[src/rtl/alarm_timer.sv]
// alarm_timer: seconds countdown with free-running 1 Hz prescaler (optional abort via ALARM_TIMER_ABORT_EN)
module alarm_timer #(
    parameter int DIV   = 100_000_000,
    parameter int CNT_W = 4
) (
    input  logic             clk,
    input  logic             rst,
    input  logic             start_timer,
    input  logic [CNT_W-1:0] timer_value,
`ifdef ALARM_TIMER_ABORT_EN
    input  logic             timer_abort,
`endif
    output logic             timer_expired,
    output logic             one_hz_enable,
    output logic             busy,
    output logic [CNT_W-1:0] time_left
);
    localparam int PW = (DIV > 1) ? $clog2(DIV) : 1;
    localparam logic [PW-1:0] LAST = PW'(DIV - 1);

    typedef enum logic {IDLE, COUNT} state_t;

    state_t        state;
    logic [PW-1:0] pre_cnt;
    logic [PW-1:0] sec_cnt;
    logic          abort;

`ifdef ALARM_TIMER_ABORT_EN
    assign abort = timer_abort;
`else
    assign abort = 1'b0;
`endif

    assign busy = (state == COUNT);

    // free-running prescaler, strobe registered on the wrap edge
    always_ff @(posedge clk or posedge rst) begin
        if (rst) begin
            pre_cnt       <= '0;
            one_hz_enable <= 1'b0;
        end else begin
            pre_cnt       <= (pre_cnt == LAST) ? '0 : pre_cnt + 1'b1;
            one_hz_enable <= (pre_cnt == LAST);
        end
    end

    // countdown fsm with its own phase counter so each second is exactly DIV cycles
    always_ff @(posedge clk or posedge rst) begin
        if (rst) begin
            state         <= IDLE;
            time_left     <= '0;
            sec_cnt       <= '0;
            timer_expired <= 1'b0;
        end else begin
            timer_expired <= 1'b0;
            if (abort) begin
                state     <= IDLE;
                time_left <= '0;
                sec_cnt   <= '0;
            end else if (start_timer) begin
                sec_cnt       <= '0;
                time_left     <= timer_value;
                state         <= (timer_value != '0) ? COUNT : IDLE;
                timer_expired <= (timer_value == '0);
            end else if (state == COUNT) begin
                if (sec_cnt == LAST) begin
                    sec_cnt <= '0;
                    if (time_left <= CNT_W'(1)) begin
                        time_left     <= '0;
                        state         <= IDLE;
                        timer_expired <= 1'b1;
                    end else begin
                        time_left <= time_left - 1'b1;
                    end
                end else begin
                    sec_cnt <= sec_cnt + 1'b1;
                end
            end
        end
    end
endmodule

[config.mk]
export PLATFORM = asap7
export DESIGN_NAME = alarm_timer
export DESIGN_NICKNAME = d
export VERILOG_FILES = /design/src/rtl/alarm_timer.sv
export SDC_FILE = /design/constraint.sdc
export NUM_CORES = 1
export LEC_CHECK = 0
export BUFFER_PORTS_ARGS = -buffer_cell BUFx2_ASAP7_75t_R
export CAP_MARGIN = 20
export CORE_AREA = 1 1 10.9 10.1
export CORNER = BC
export CTS_BUF_LIST = BUFx4_ASAP7_75t_R BUFx8_ASAP7_75t_R BUFx16f_ASAP7_75t_R
export DETAILED_ROUTE_END_ITERATION = 10
export DIE_AREA = 0 0 11.9 11.1
export PLACE_DENSITY_LB_ADDON = 0.1
export REMOVE_ABC_BUFFERS = 1
export SETUP_SLACK_MARGIN = 30.0
export SLEW_MARGIN = 40
export SYNTH_ARGS = -nofsm -noshare
export SYNTH_HDL_FRONTEND = slang
export SYNTH_SLANG_ARGS = --single-unit
[constraint.sdc]
# times in ps, capacitances in fF
create_clock -name clk -period 310 [get_ports clk]
set_clock_uncertainty 10 [all_clocks]
set_input_delay 31 -clock clk [delete_from_list [all_inputs] [get_ports clk]]
set_output_delay 31 -clock clk [all_outputs]
set_load 1 [all_outputs]
==> results of run 1 <==
==> state kept, by name, indices dropped and copies added (netlist names) <==
name and flops:
sec_cnt 27, pre_cnt 27, one_hz_enable 1, timer_expired 1, busy 1, time_left 4
==> placed cells by master (no fill, tap or decap), types with 2 or more instances in the layout <==
| cell type | n |
|---|---|
| OR4x1 | 19 |
| OR4x2 | 2 |
| OR5x1 | 9 |
| AND2x2 | 19 |
| AO21x1 | 7 |
| INVx2 | 4 |
| NAND2x1 | 8 |
| BUFx4 | 9 |
| DFFASRHQNx1 | 61 |
| NOR2x1 | 7 |
| TIEHIx1 | 61 |
| OR3x1 | 33 |
| XNOR2x2 | 10 |
| BUFx3 | 2 |
| INVx1 | 26 |
| BUFx8 | 2 |
| OAI21x1 | 26 |
| OA21x2 | 4 |
| OR2x2 | 9 |
| OA211x2 | 10 |
| BUFx16f | 2 |
| XOR2x2 | 14 |
| BUFx2 | 20 |
| AND3x1 | 16 |
| AOI21x1 | 3 |
==> stage by stage <==
step / instances / util (%)
after floorplan: 350 / -
after global placement: 431 / 58.6
after detailed placement: 431 / 58.6
after CTS: 450 / 60.7
after global routing: 455 / 61.7
final: 455 / 61.7
==> cell families (layout without fill, tap and decap cells) <==
family                    after synthesis  in the layout  synth area share [%]
and+or+nand+nor                       124            124                  24.7
DFF                                    61             61                  49.6
AOI/OAI and AO/OA                      52             52                  12.5
buffers and inverters                  40             67                  4.79
xor gates and xnor gates               24             24                  8.26
other                                   1             61                0.0938
==> worst max-delay path by stage <==
stage | from | end | slack, ps | cells past startpoint
after detailed placement | pre_cnt[0] | pre_cnt[17] | 41 | 5
after global routing | pre_cnt[0] | pre_cnt[17] | 31 | 5
after global placement | pre_cnt[0] | pre_cnt[15] | 43 | 5
after floorplan | pre_cnt[0] | pre_cnt[17] | 53 | 5
final | pre_cnt[0] | pre_cnt[17] | 38 | 5
after CTS | pre_cnt[0] | pre_cnt[17] | 39 | 5
==> cell type report <==
cell class	instances	area, sq um	share of cell area, %
clock buffers	11	1.27	2.35
clock inverters	4	0.277	0.513
well taps	66	1.92	3.56
multi-input cells	200	21.2	39.3
repair buffers	24	2.27	4.21
flip-flops and latches	61	23.1	42.8
tie cells	61	2.67	4.94
inverters	28	1.25	2.32
==> worst max-delay path, cell delays in order, from the launching register on <==
cell and delay [ps]:
DFFASRHQNx1 55, OR5x1 43, OR4x2 50, OR3x1 50
OR3x1 28, XNOR2x2 21
==> layer usage <==
| layer | up-vias | part of all wire (%) |
|---|---|---|
| M1 | 1156 | - |
| M2 | 1739 | 39 |
| M3 | 128 | 52 |
| M4 | 14 | 7.2 |
| M5 | 0 | 2.0 |
| M6 | 0 | 0 |
| M7 | - | 0 |
==> report_power, final <==
| group | switching (mW) | internal [mW] | leakage (nW) | total (mW) |
|---|---|---|---|---|
| combinational | 0.0259 | 0.0181 | 17.7 | 0.0440 |
| clock | 0.109 | 0.103 | 1.17 | 0.212 |
| sequential | 0.00566 | 0.179 | 6.30 | 0.184 |
==> qor.csv, run 1 <==
metric;value;unit
outcome;finished, final reports clean;
Hold Crit Start;timer_value[1];
Slew @ Worst Pin;67.6;ps
maxcap violations;0;
M4 WL;54;um
wire length on M3;387;um
antenna cells;0;
CTS buffer count;9;
Tcrit/Tclk final;87.6;%
GRT overflow;0;
Setup TNS;0;ps
busiest layer in global routing;M2;
Synth area leader;DFFASRHQNx1;
CTS clk-pin slew, worst paths;16;ps
crit start category;flop;
max-slew violations;0;
vias;3037;
Layout area overhead;15.9;%
die width;11.9;um
critical setup path kind;flop to flop;
most common cell in the synthesized netlist;DFFASRHQNx1;
Hold Buf Count CTS;4;
placed standard-cell area;51.3;sq um
M3 usage;14.8;%
Fmax;3680;MHz
largest fanout on the critical path;12;
row count;33;
Crit path arrival time;294;ps
Overall Power;440;uW
Req. time, crit path;333;ps
Mapped Cells;302;
worst r2r dst;pre_cnt[17];
Initial Util;53.2;%
Rel. slew slack;78.9;%
synth cell count leaders;61 x DFFASRHQNx1, 33 x OR3x1, 27 x INVx1;
First-pass DRT Iterations;2;
Avg Cell Area, Syn;0.154;sq um
synthesis-stage register bit count;61;
PwrDens;8160;nW/um^2
Synth top area share;49.6;%
first-pass GRT wire length;1240;um
Worst IR Drop VDD;2.30;mV
final hold vios;0;
setup ws final;38.5;ps
Worst-Skew Late Latency;46;ps
share of cells above drive strength 1;28.5;%
Max Root-Sink Buffers;2;
# Post-CTS Setup Buffers;0;
clk sinks;61;
CTS tree;done;
M2 WL;289;um
Final Cell Area;54.0;sq um
Hold Worst Slack;2.07;ps
Root Driver;BUFx4;
largest net degree at the start of global routing;62;
Synth Flop Type;DFFASRHQNx1;
Wirelength per Cell;1.64;um
synthesized area;46.6;sq um
hold crit path type;input pin to flop;
flop-to-flop setup slack;38;ps
Die Ht;11.1;um
Die ar.;132;sq um
Unique masters post-synth;27;
reg2reg start;pre_cnt[0];
nets;392;
M4 usage;2.58;%
core area;87.6;sq um
GR Layer Usage M2;16.4;%
Post-synth ARST share;100;%
WHS Endpoint;time_left[1];
# IOs;14;
drt initial violations;87;
H-tree Lvls;3;
DRC violation count after routing;0;
post-cts resize count;0;
Yosys warning total;1;
Buffers on Ports;13;
kind of end point of the critical path;flop;
antenna viol nets, final;0;
sequential area share after synthesis;49.6;%
synth top area cells;DFFASRHQNx1 50%, OAI21x1 6.5%, OR3x1 6.2%;
worst hold path depth;4;
final WL;746;um
final setup vio count;0;
R2R cell count;5;
fillers;474;
DR vias/cell;6.67;
leakage power;25.2;nW
vias in the first global route;2813;
routability cong.;0.507;
pre-CTS setup slack;40.9;ps
minimum clock period;272;ps
hpwl dp;514;um
Total Routing Usage GR;7.34;%
RSZ-0062 raised after global routing;no;
Note: power is estimated with default switching activity, not from simulation.
==> run 2: changes to the inputs <==
clock period = 220 ps   (was 310 ps; I/O delays follow)
==> run 2 against run 1 <==
The run now ends with setup timing unresolved. Register-to-register slack got worse by 44 ps. Critical path type unchanged. Cell count rose by 14%. Critical path depth rose by 2. Global-route usage rose by 0.66 points. Cell area rose by 11%. Die area did not move. Highest routed layer unchanged. Via count rose by 10%.
==> qor.csv, run 2 (synthesis gave the netlist of run 1 again) <==
metric;value;unit;change
antenna viol nets, final;0;;unchanged
final setup vio count;6;;+6
Wirelength per Cell;1.54;um;-6.2%
Fmax;4430;MHz;+20%
Tcrit/Tclk final;103;%;+15 points
vias in the first global route;3178;;+13%
CTS buffer count;9;;unchanged
GRT overflow;0;;unchanged
row count;33;;unchanged
DRC violation count after routing;0;;unchanged
kind of end point of the critical path;flop;;
Overall Power;622;uW;+41%
hpwl dp;575;um;+12%
PwrDens;10400;nW/um^2;+27%
Core Util, Final;68.3;%;+6.7 points
die width;11.9;um;unchanged
leakage power;34.9;nW;+39%
DR vias/cell;6.44;;-3.5%
first-pass GRT wire length;1380;um;+12%
R2R cell count;7;;+2
share of cells above drive strength 1;39.7;%;+11 points
Worst-Skew Late Latency;46;ps;about the same
core area;87.6;sq um;unchanged
drt initial violations;67;;-23%
largest fanout on the critical path;5;;-7
worst r2r dst;pre_cnt[23];;
failing checks;setup timing;;
final hold vios;0;;unchanged
Initial Util;53.2;%;unchanged
CP Capture Point;pre_cnt[23];;
vias;3342;;+10%
hold crit path type;input pin to flop;;
Worst Setup SP;pre_cnt[3];;
Worst IR Drop VDD;3.31;mV;+44%
clk sinks;61;;unchanged
minimum clock period;226;ps;-46.0 ps
Buffers on Ports;13;;unchanged
H-tree Lvls;3;;unchanged
CTS clk-pin slew, worst paths;17;ps;+2 ps
Root Driver;BUFx4;;
largest net degree at the start of global routing;44;;-29%
critical setup path kind;flop to flop;;
Die Ht;11.1;um;unchanged
most frequent cells in the layout;61 x DFFASRHQNx1, 61 x TIEHIx1, 54 x BUFx3;;
fillers;463;;-2.3%
CTS tree;done;;
routability cong.;0.510;;+0.49%
reg2reg start;pre_cnt[3];;
Max Root-Sink Buffers;2;;unchanged
First-pass DRT Iterations;2;;unchanged
largest registers;pre_cnt (27), sec_cnt (27), time_left (4);;
Rel. slew slack;78.3;%;-0.61 points
final WL;798;um;+7.0%
Die ar.;132;sq um;unchanged
crit start category;flop;;
setup ws final;-5.50;ps;-44.0 ps
max-slew violations;0;;unchanged
nets;455;;+16%
outcome;complete, but fails checks;;
Total Routing Usage GR;8.00;%;+0.66 points
Layout area overhead;28.4;%;
Slew @ Worst Pin;69.6;ps;+1.96 ps
flop-to-flop setup slack;-6;ps;-44 ps
Req. time, crit path;242;ps;-91 ps
maxcap violations;0;;unchanged
Hold Worst Slack;1.75;ps;-0.311 ps
Crit path arrival time;247;ps;-47 ps
RSZ-0062 raised after global routing;yes;;
antenna cells;0;;unchanged
# IOs;14;;unchanged
run 2: changes by cell type in the layout (fill, tap and decap cells not counted), moves of 2 or more:
cell	change
NOR2x2	+2
BUFx6f	+8
OR3x2	+2
BUFx16f	-2
OR3x1	-2
AND2x2	-4
AND2x4	+4
BUFx3	+52
NOR2x1	-2
BUFx2	+5
run 2: layout make-up:
class                   instances  area [sq um]  area share [%]
clock buffers                  10          1.09            1.83
clock inverters                 6         0.452           0.755
inverters                      28          1.25            2.10
multi-input cells             200          21.6            36.1
flip-flops and latches         61          23.1            38.6
well taps                      66          1.92            3.22
tie cells                      61          2.67            4.46
repair buffers                 87          7.71            12.9
run 2: where the power goes:
| part | total, mW | internal, mW | switching [mW] |
|---|---|---|---|
| sequential | 0.258 | 0.251 | 0.00632 |
| clock | 0.296 | 0.132 | 0.164 |
| combinational | 0.0679 | 0.0281 | 0.0398 |
| total | 0.622 | 0.411 | 0.211 |
run 2: per-stage QoR:
stage          setup TNS [ps]  worst slack (ps)  std cells  area (sq um)
2_1_floorplan            -321             -37.3        350          48.2
3_3_place_gp            -7.84             -2.89        480          55.9
3_5_place_dp            -32.9             -6.60        480          55.9
4_1_cts                 -16.0             -4.84        515          59.4
5_1_grt                 -70.2             -10.5        519          59.8
6_report                -21.3             -5.50        519          59.8
run 2: worst min path at each step:
stage	cells past startpoint	slack, ps	startpoint	end
final	5	2	timer_value[2]	time_left[2]
after global routing	5	1	timer_value[2]	time_left[2]
after CTS	4	0.1	rst	pre_cnt[2]
after detailed placement	2	25	rst	pre_cnt[2]
after global placement	2	25	rst	pre_cnt[4]
after floorplan	1	15	timer_value[3]	time_left[3]
run 2: routing by layer:
metal	GRT usage [%]	routed length, um	vias to the layer above
M7	0	0	-
M1	-	-	1283
M6	0	0	0
M4	2.21	61	18
M2	17.9	304	1872
M3	16.8	414	169
M5	2.18	18	0
run 2: what timing repair did:
action,4_1_cts,5_1_grt
gates cloned,0,0
endpoints found under the setup margin,46,48
resized for setup,12,2
pin swaps,42,18
endpoints found under the hold margin,24,1
hold buffers,11,1
setup buffers,8,3
run 2: critical path, stage by stage (launching register included):
cell and delay, ps:
DFFASRHQNx1 44, OR5x1 37, OR4x2 35, BUFx3 17, OR3x1 21, BUFx3 18, OAI21x1 9, OA211x2 20
==> run 3: changes to the inputs <==
CORE_AREA = 1 1 9.9 11   (was 1 1 10.9 10.1)
CTS_BUF_LIST = BUFx16f_ASAP7_75t_R   (was BUFx4_ASAP7_75t_R BUFx8_ASAP7_75t_R BUFx16f_ASAP7_75t_R)
DIE_AREA = 0 0 10.9 12   (was 0 0 11.9 11.1)
==> run 3 against run 2 <==
The run still ends with setup timing unresolved. Worst setup slack got worse by 1.6 ps. Cell count rose by 0.77%. Sequential share of layout area down 1.4 points. First-iteration DRC count shrank 25%. Non-clock buffer count decreased by 1. Critical path depth unchanged. Maximum frequency shrank 0.71%. Clock-buffer cell count shrank 1. Cell area up 3.9%.
==> qor.csv, run 3 (synthesis gave the netlist of run 1 again) <==
metric;value;unit;change
CP Capture Point;pre_cnt[23];;
R2R cell count;7;;unchanged
pre-CTS setup slack;-7.53;ps;-0.933 ps
Fmax;4400;MHz;-0.71%
Initial Util;54.1;%;+0.92 points
Root Driver;BUFx16f;;
RSZ-0062 raised after global routing;yes;;
Worst-Skew Late Latency;37;ps;-9 ps
Req. time, crit path;230;ps;-11 ps
H-tree Lvls;3;;unchanged
largest net degree at the start of global routing;38;;-14%
DR vias/cell;6.23;;-3.2%
critical setup path kind;flop to flop;;
Overall Power;907;uW;+46%
antenna viol nets, final;0;;unchanged
Rel. slew slack;75.6;%;-2.6 points
antenna cells;0;;unchanged
GRT overflow;0;;unchanged
minimum clock period;227;ps;+1.61 ps
DRC violation count after routing;0;;unchanged
CTS buffer count;9;;unchanged
die width;10.9;um;-8.4%
largest fanout on the critical path;5;;unchanged
Buffers on Ports;13;;unchanged
reg2reg start;pre_cnt[3];;
crit start category;flop;;
CTS clk-pin slew, worst paths;8;ps;-9 ps
vias in the first global route;3104;;-2.3%
Max Root-Sink Buffers;2;;unchanged
Die ar.;131;sq um;-0.98%
outcome;complete, but fails checks;;
Total Routing Usage GR;7.96;%;-0.039 points
Tcrit/Tclk final;103;%;+0.73 points
CTS tree;done;;
leakage power;38.4;nW;+9.9%
First-pass DRT Iterations;4;;+2
core area;86.1;sq um;-1.7%
routability cong.;0.559;;+9.6%
first-pass GRT wire length;1370;um;-0.58%
Crit path arrival time;238;ps;-10 ps
kind of end point of the critical path;flop;;
clk sinks;61;;unchanged
setup ws final;-7.11;ps;-1.61 ps
worst r2r dst;pre_cnt[23];;
largest registers;pre_cnt (27), sec_cnt (27), time_left (4);;
most frequent cells in the layout;61 x DFFASRHQNx1, 61 x TIEHIx1, 53 x BUFx3;;
final setup vio count;12;;+6
Wirelength per Cell;1.58;um;+2.7%
hold crit path type;input pin to asynchronous set/reset pin;;
Slew @ Worst Pin;78.0;ps;+8.43 ps
Layout area overhead;33.3;%;
final WL;826;um;+3.5%
flop-to-flop setup slack;-7;ps;-2 ps
Worst IR Drop VDD;6.45;mV;+95%
nets;454;;-0.22%
max-slew violations;0;;unchanged
maxcap violations;0;;unchanged
final hold vios;0;;unchanged
failing checks;setup timing;;
Worst Setup SP;pre_cnt[3];;
PwrDens;14600;nW/um^2;+41%
vias;3260;;-2.5%
# IOs;14;;unchanged
share of cells above drive strength 1;39.2;%;-0.49 points
Die Ht;12;um;+8.1%
row count;36;;+9.1%
hpwl dp;606;um;+5.3%
drt initial violations;50;;-25%
-- run 3: changes by cell type in the layout (fill, tap and decap cells not counted), moves of 2 or more --
cell / previous run / this run
BUFx6f: 8 / 15
INVx2: 4 / 6
BUFx16f: 0 / 9
BUFx4: 9 / 0
BUFx2: 25 / 18
-- run 3: worst min-delay path by stage --
stage / from / end / slack (ps) / cells past startpoint
final: rst / pre_cnt[9] / 2 / 3
after global routing: timer_value[3] / time_left[3] / 2 / 3
after CTS: timer_value[3] / time_left[3] / 1 / 3
after detailed placement: timer_value[3] / time_left[3] / 29 / 2
after global placement: timer_value[3] / time_left[3] / 28 / 2
after floorplan: timer_value[3] / time_left[3] / 15 / 1
-- run 3: what timing repair did --
| action | CTS | global route |
|---|---|---|
| gates resized for setup | 17 | 4 |
| hold buffers | 5 | 0 |
| hold endpoints to repair | 27 | 0 |
| setup buffers | 10 | 7 |
| endpoints found under the setup margin | 47 | 47 |
| pin swaps | 45 | 18 |
-- run 3: where the power goes --
| group | switching [mW] | internal, mW |
|---|---|---|
| registers | 0.00622 | 0.254 |
| logic | 0.0391 | 0.0275 |
| clock network | 0.200 | 0.380 |
| total | 0.245 | 0.662 |
-- run 3: area by class of cell --
| class | instances | area (sq um) |
|---|---|---|
| fillers | 433 | 23.9 |
| flip-flops and latches | 61 | 23.1 |
| multi-input cells | 200 | 21.6 |
| repair buffers | 86 | 8.14 |
| clock buffers | 9 | 2.89 |
| tie cells | 61 | 2.67 |
| well taps | 72 | 2.10 |
| inverters | 28 | 1.25 |
| clock inverters | 6 | 0.394 |
-- run 3: per-layer routing --
metal	track usage [%]	routed length (um)	share of wire (%)
M4	2.48	45	5.4
M5	2.81	24	2.9
M3	17.7	454	55
M2	15.6	302	37
M7	0	0	0
M6	0	0	0
-- run 3: worst max-delay path, stage by stage (launching register included) --
cell and delay [ps]:
DFFASRHQNx1 42, OR5x1 37, OR4x2 38, BUFx6f 17, OR3x1 21, BUFx3 17, OAI21x1 9, OA211x2 20
-- run 3: stage by stage --
step | area, sq um | TNS, ps | util [%] | cells | hold slack [ps]
after global placement | 56.1 | -41.0 | 65.2 | 486 | 28.4
final | 62.1 | -49.1 | 72.2 | 523 | 2.02
after detailed placement | 56.1 | -59.9 | 65.2 | 486 | 28.6
after CTS | 61.4 | -37.1 | 71.3 | 516 | 1.24
after global routing | 62.1 | -107 | 72.2 | 523 | 2.13
after floorplan | 48.2 | -321 | - | 350 | 15.4
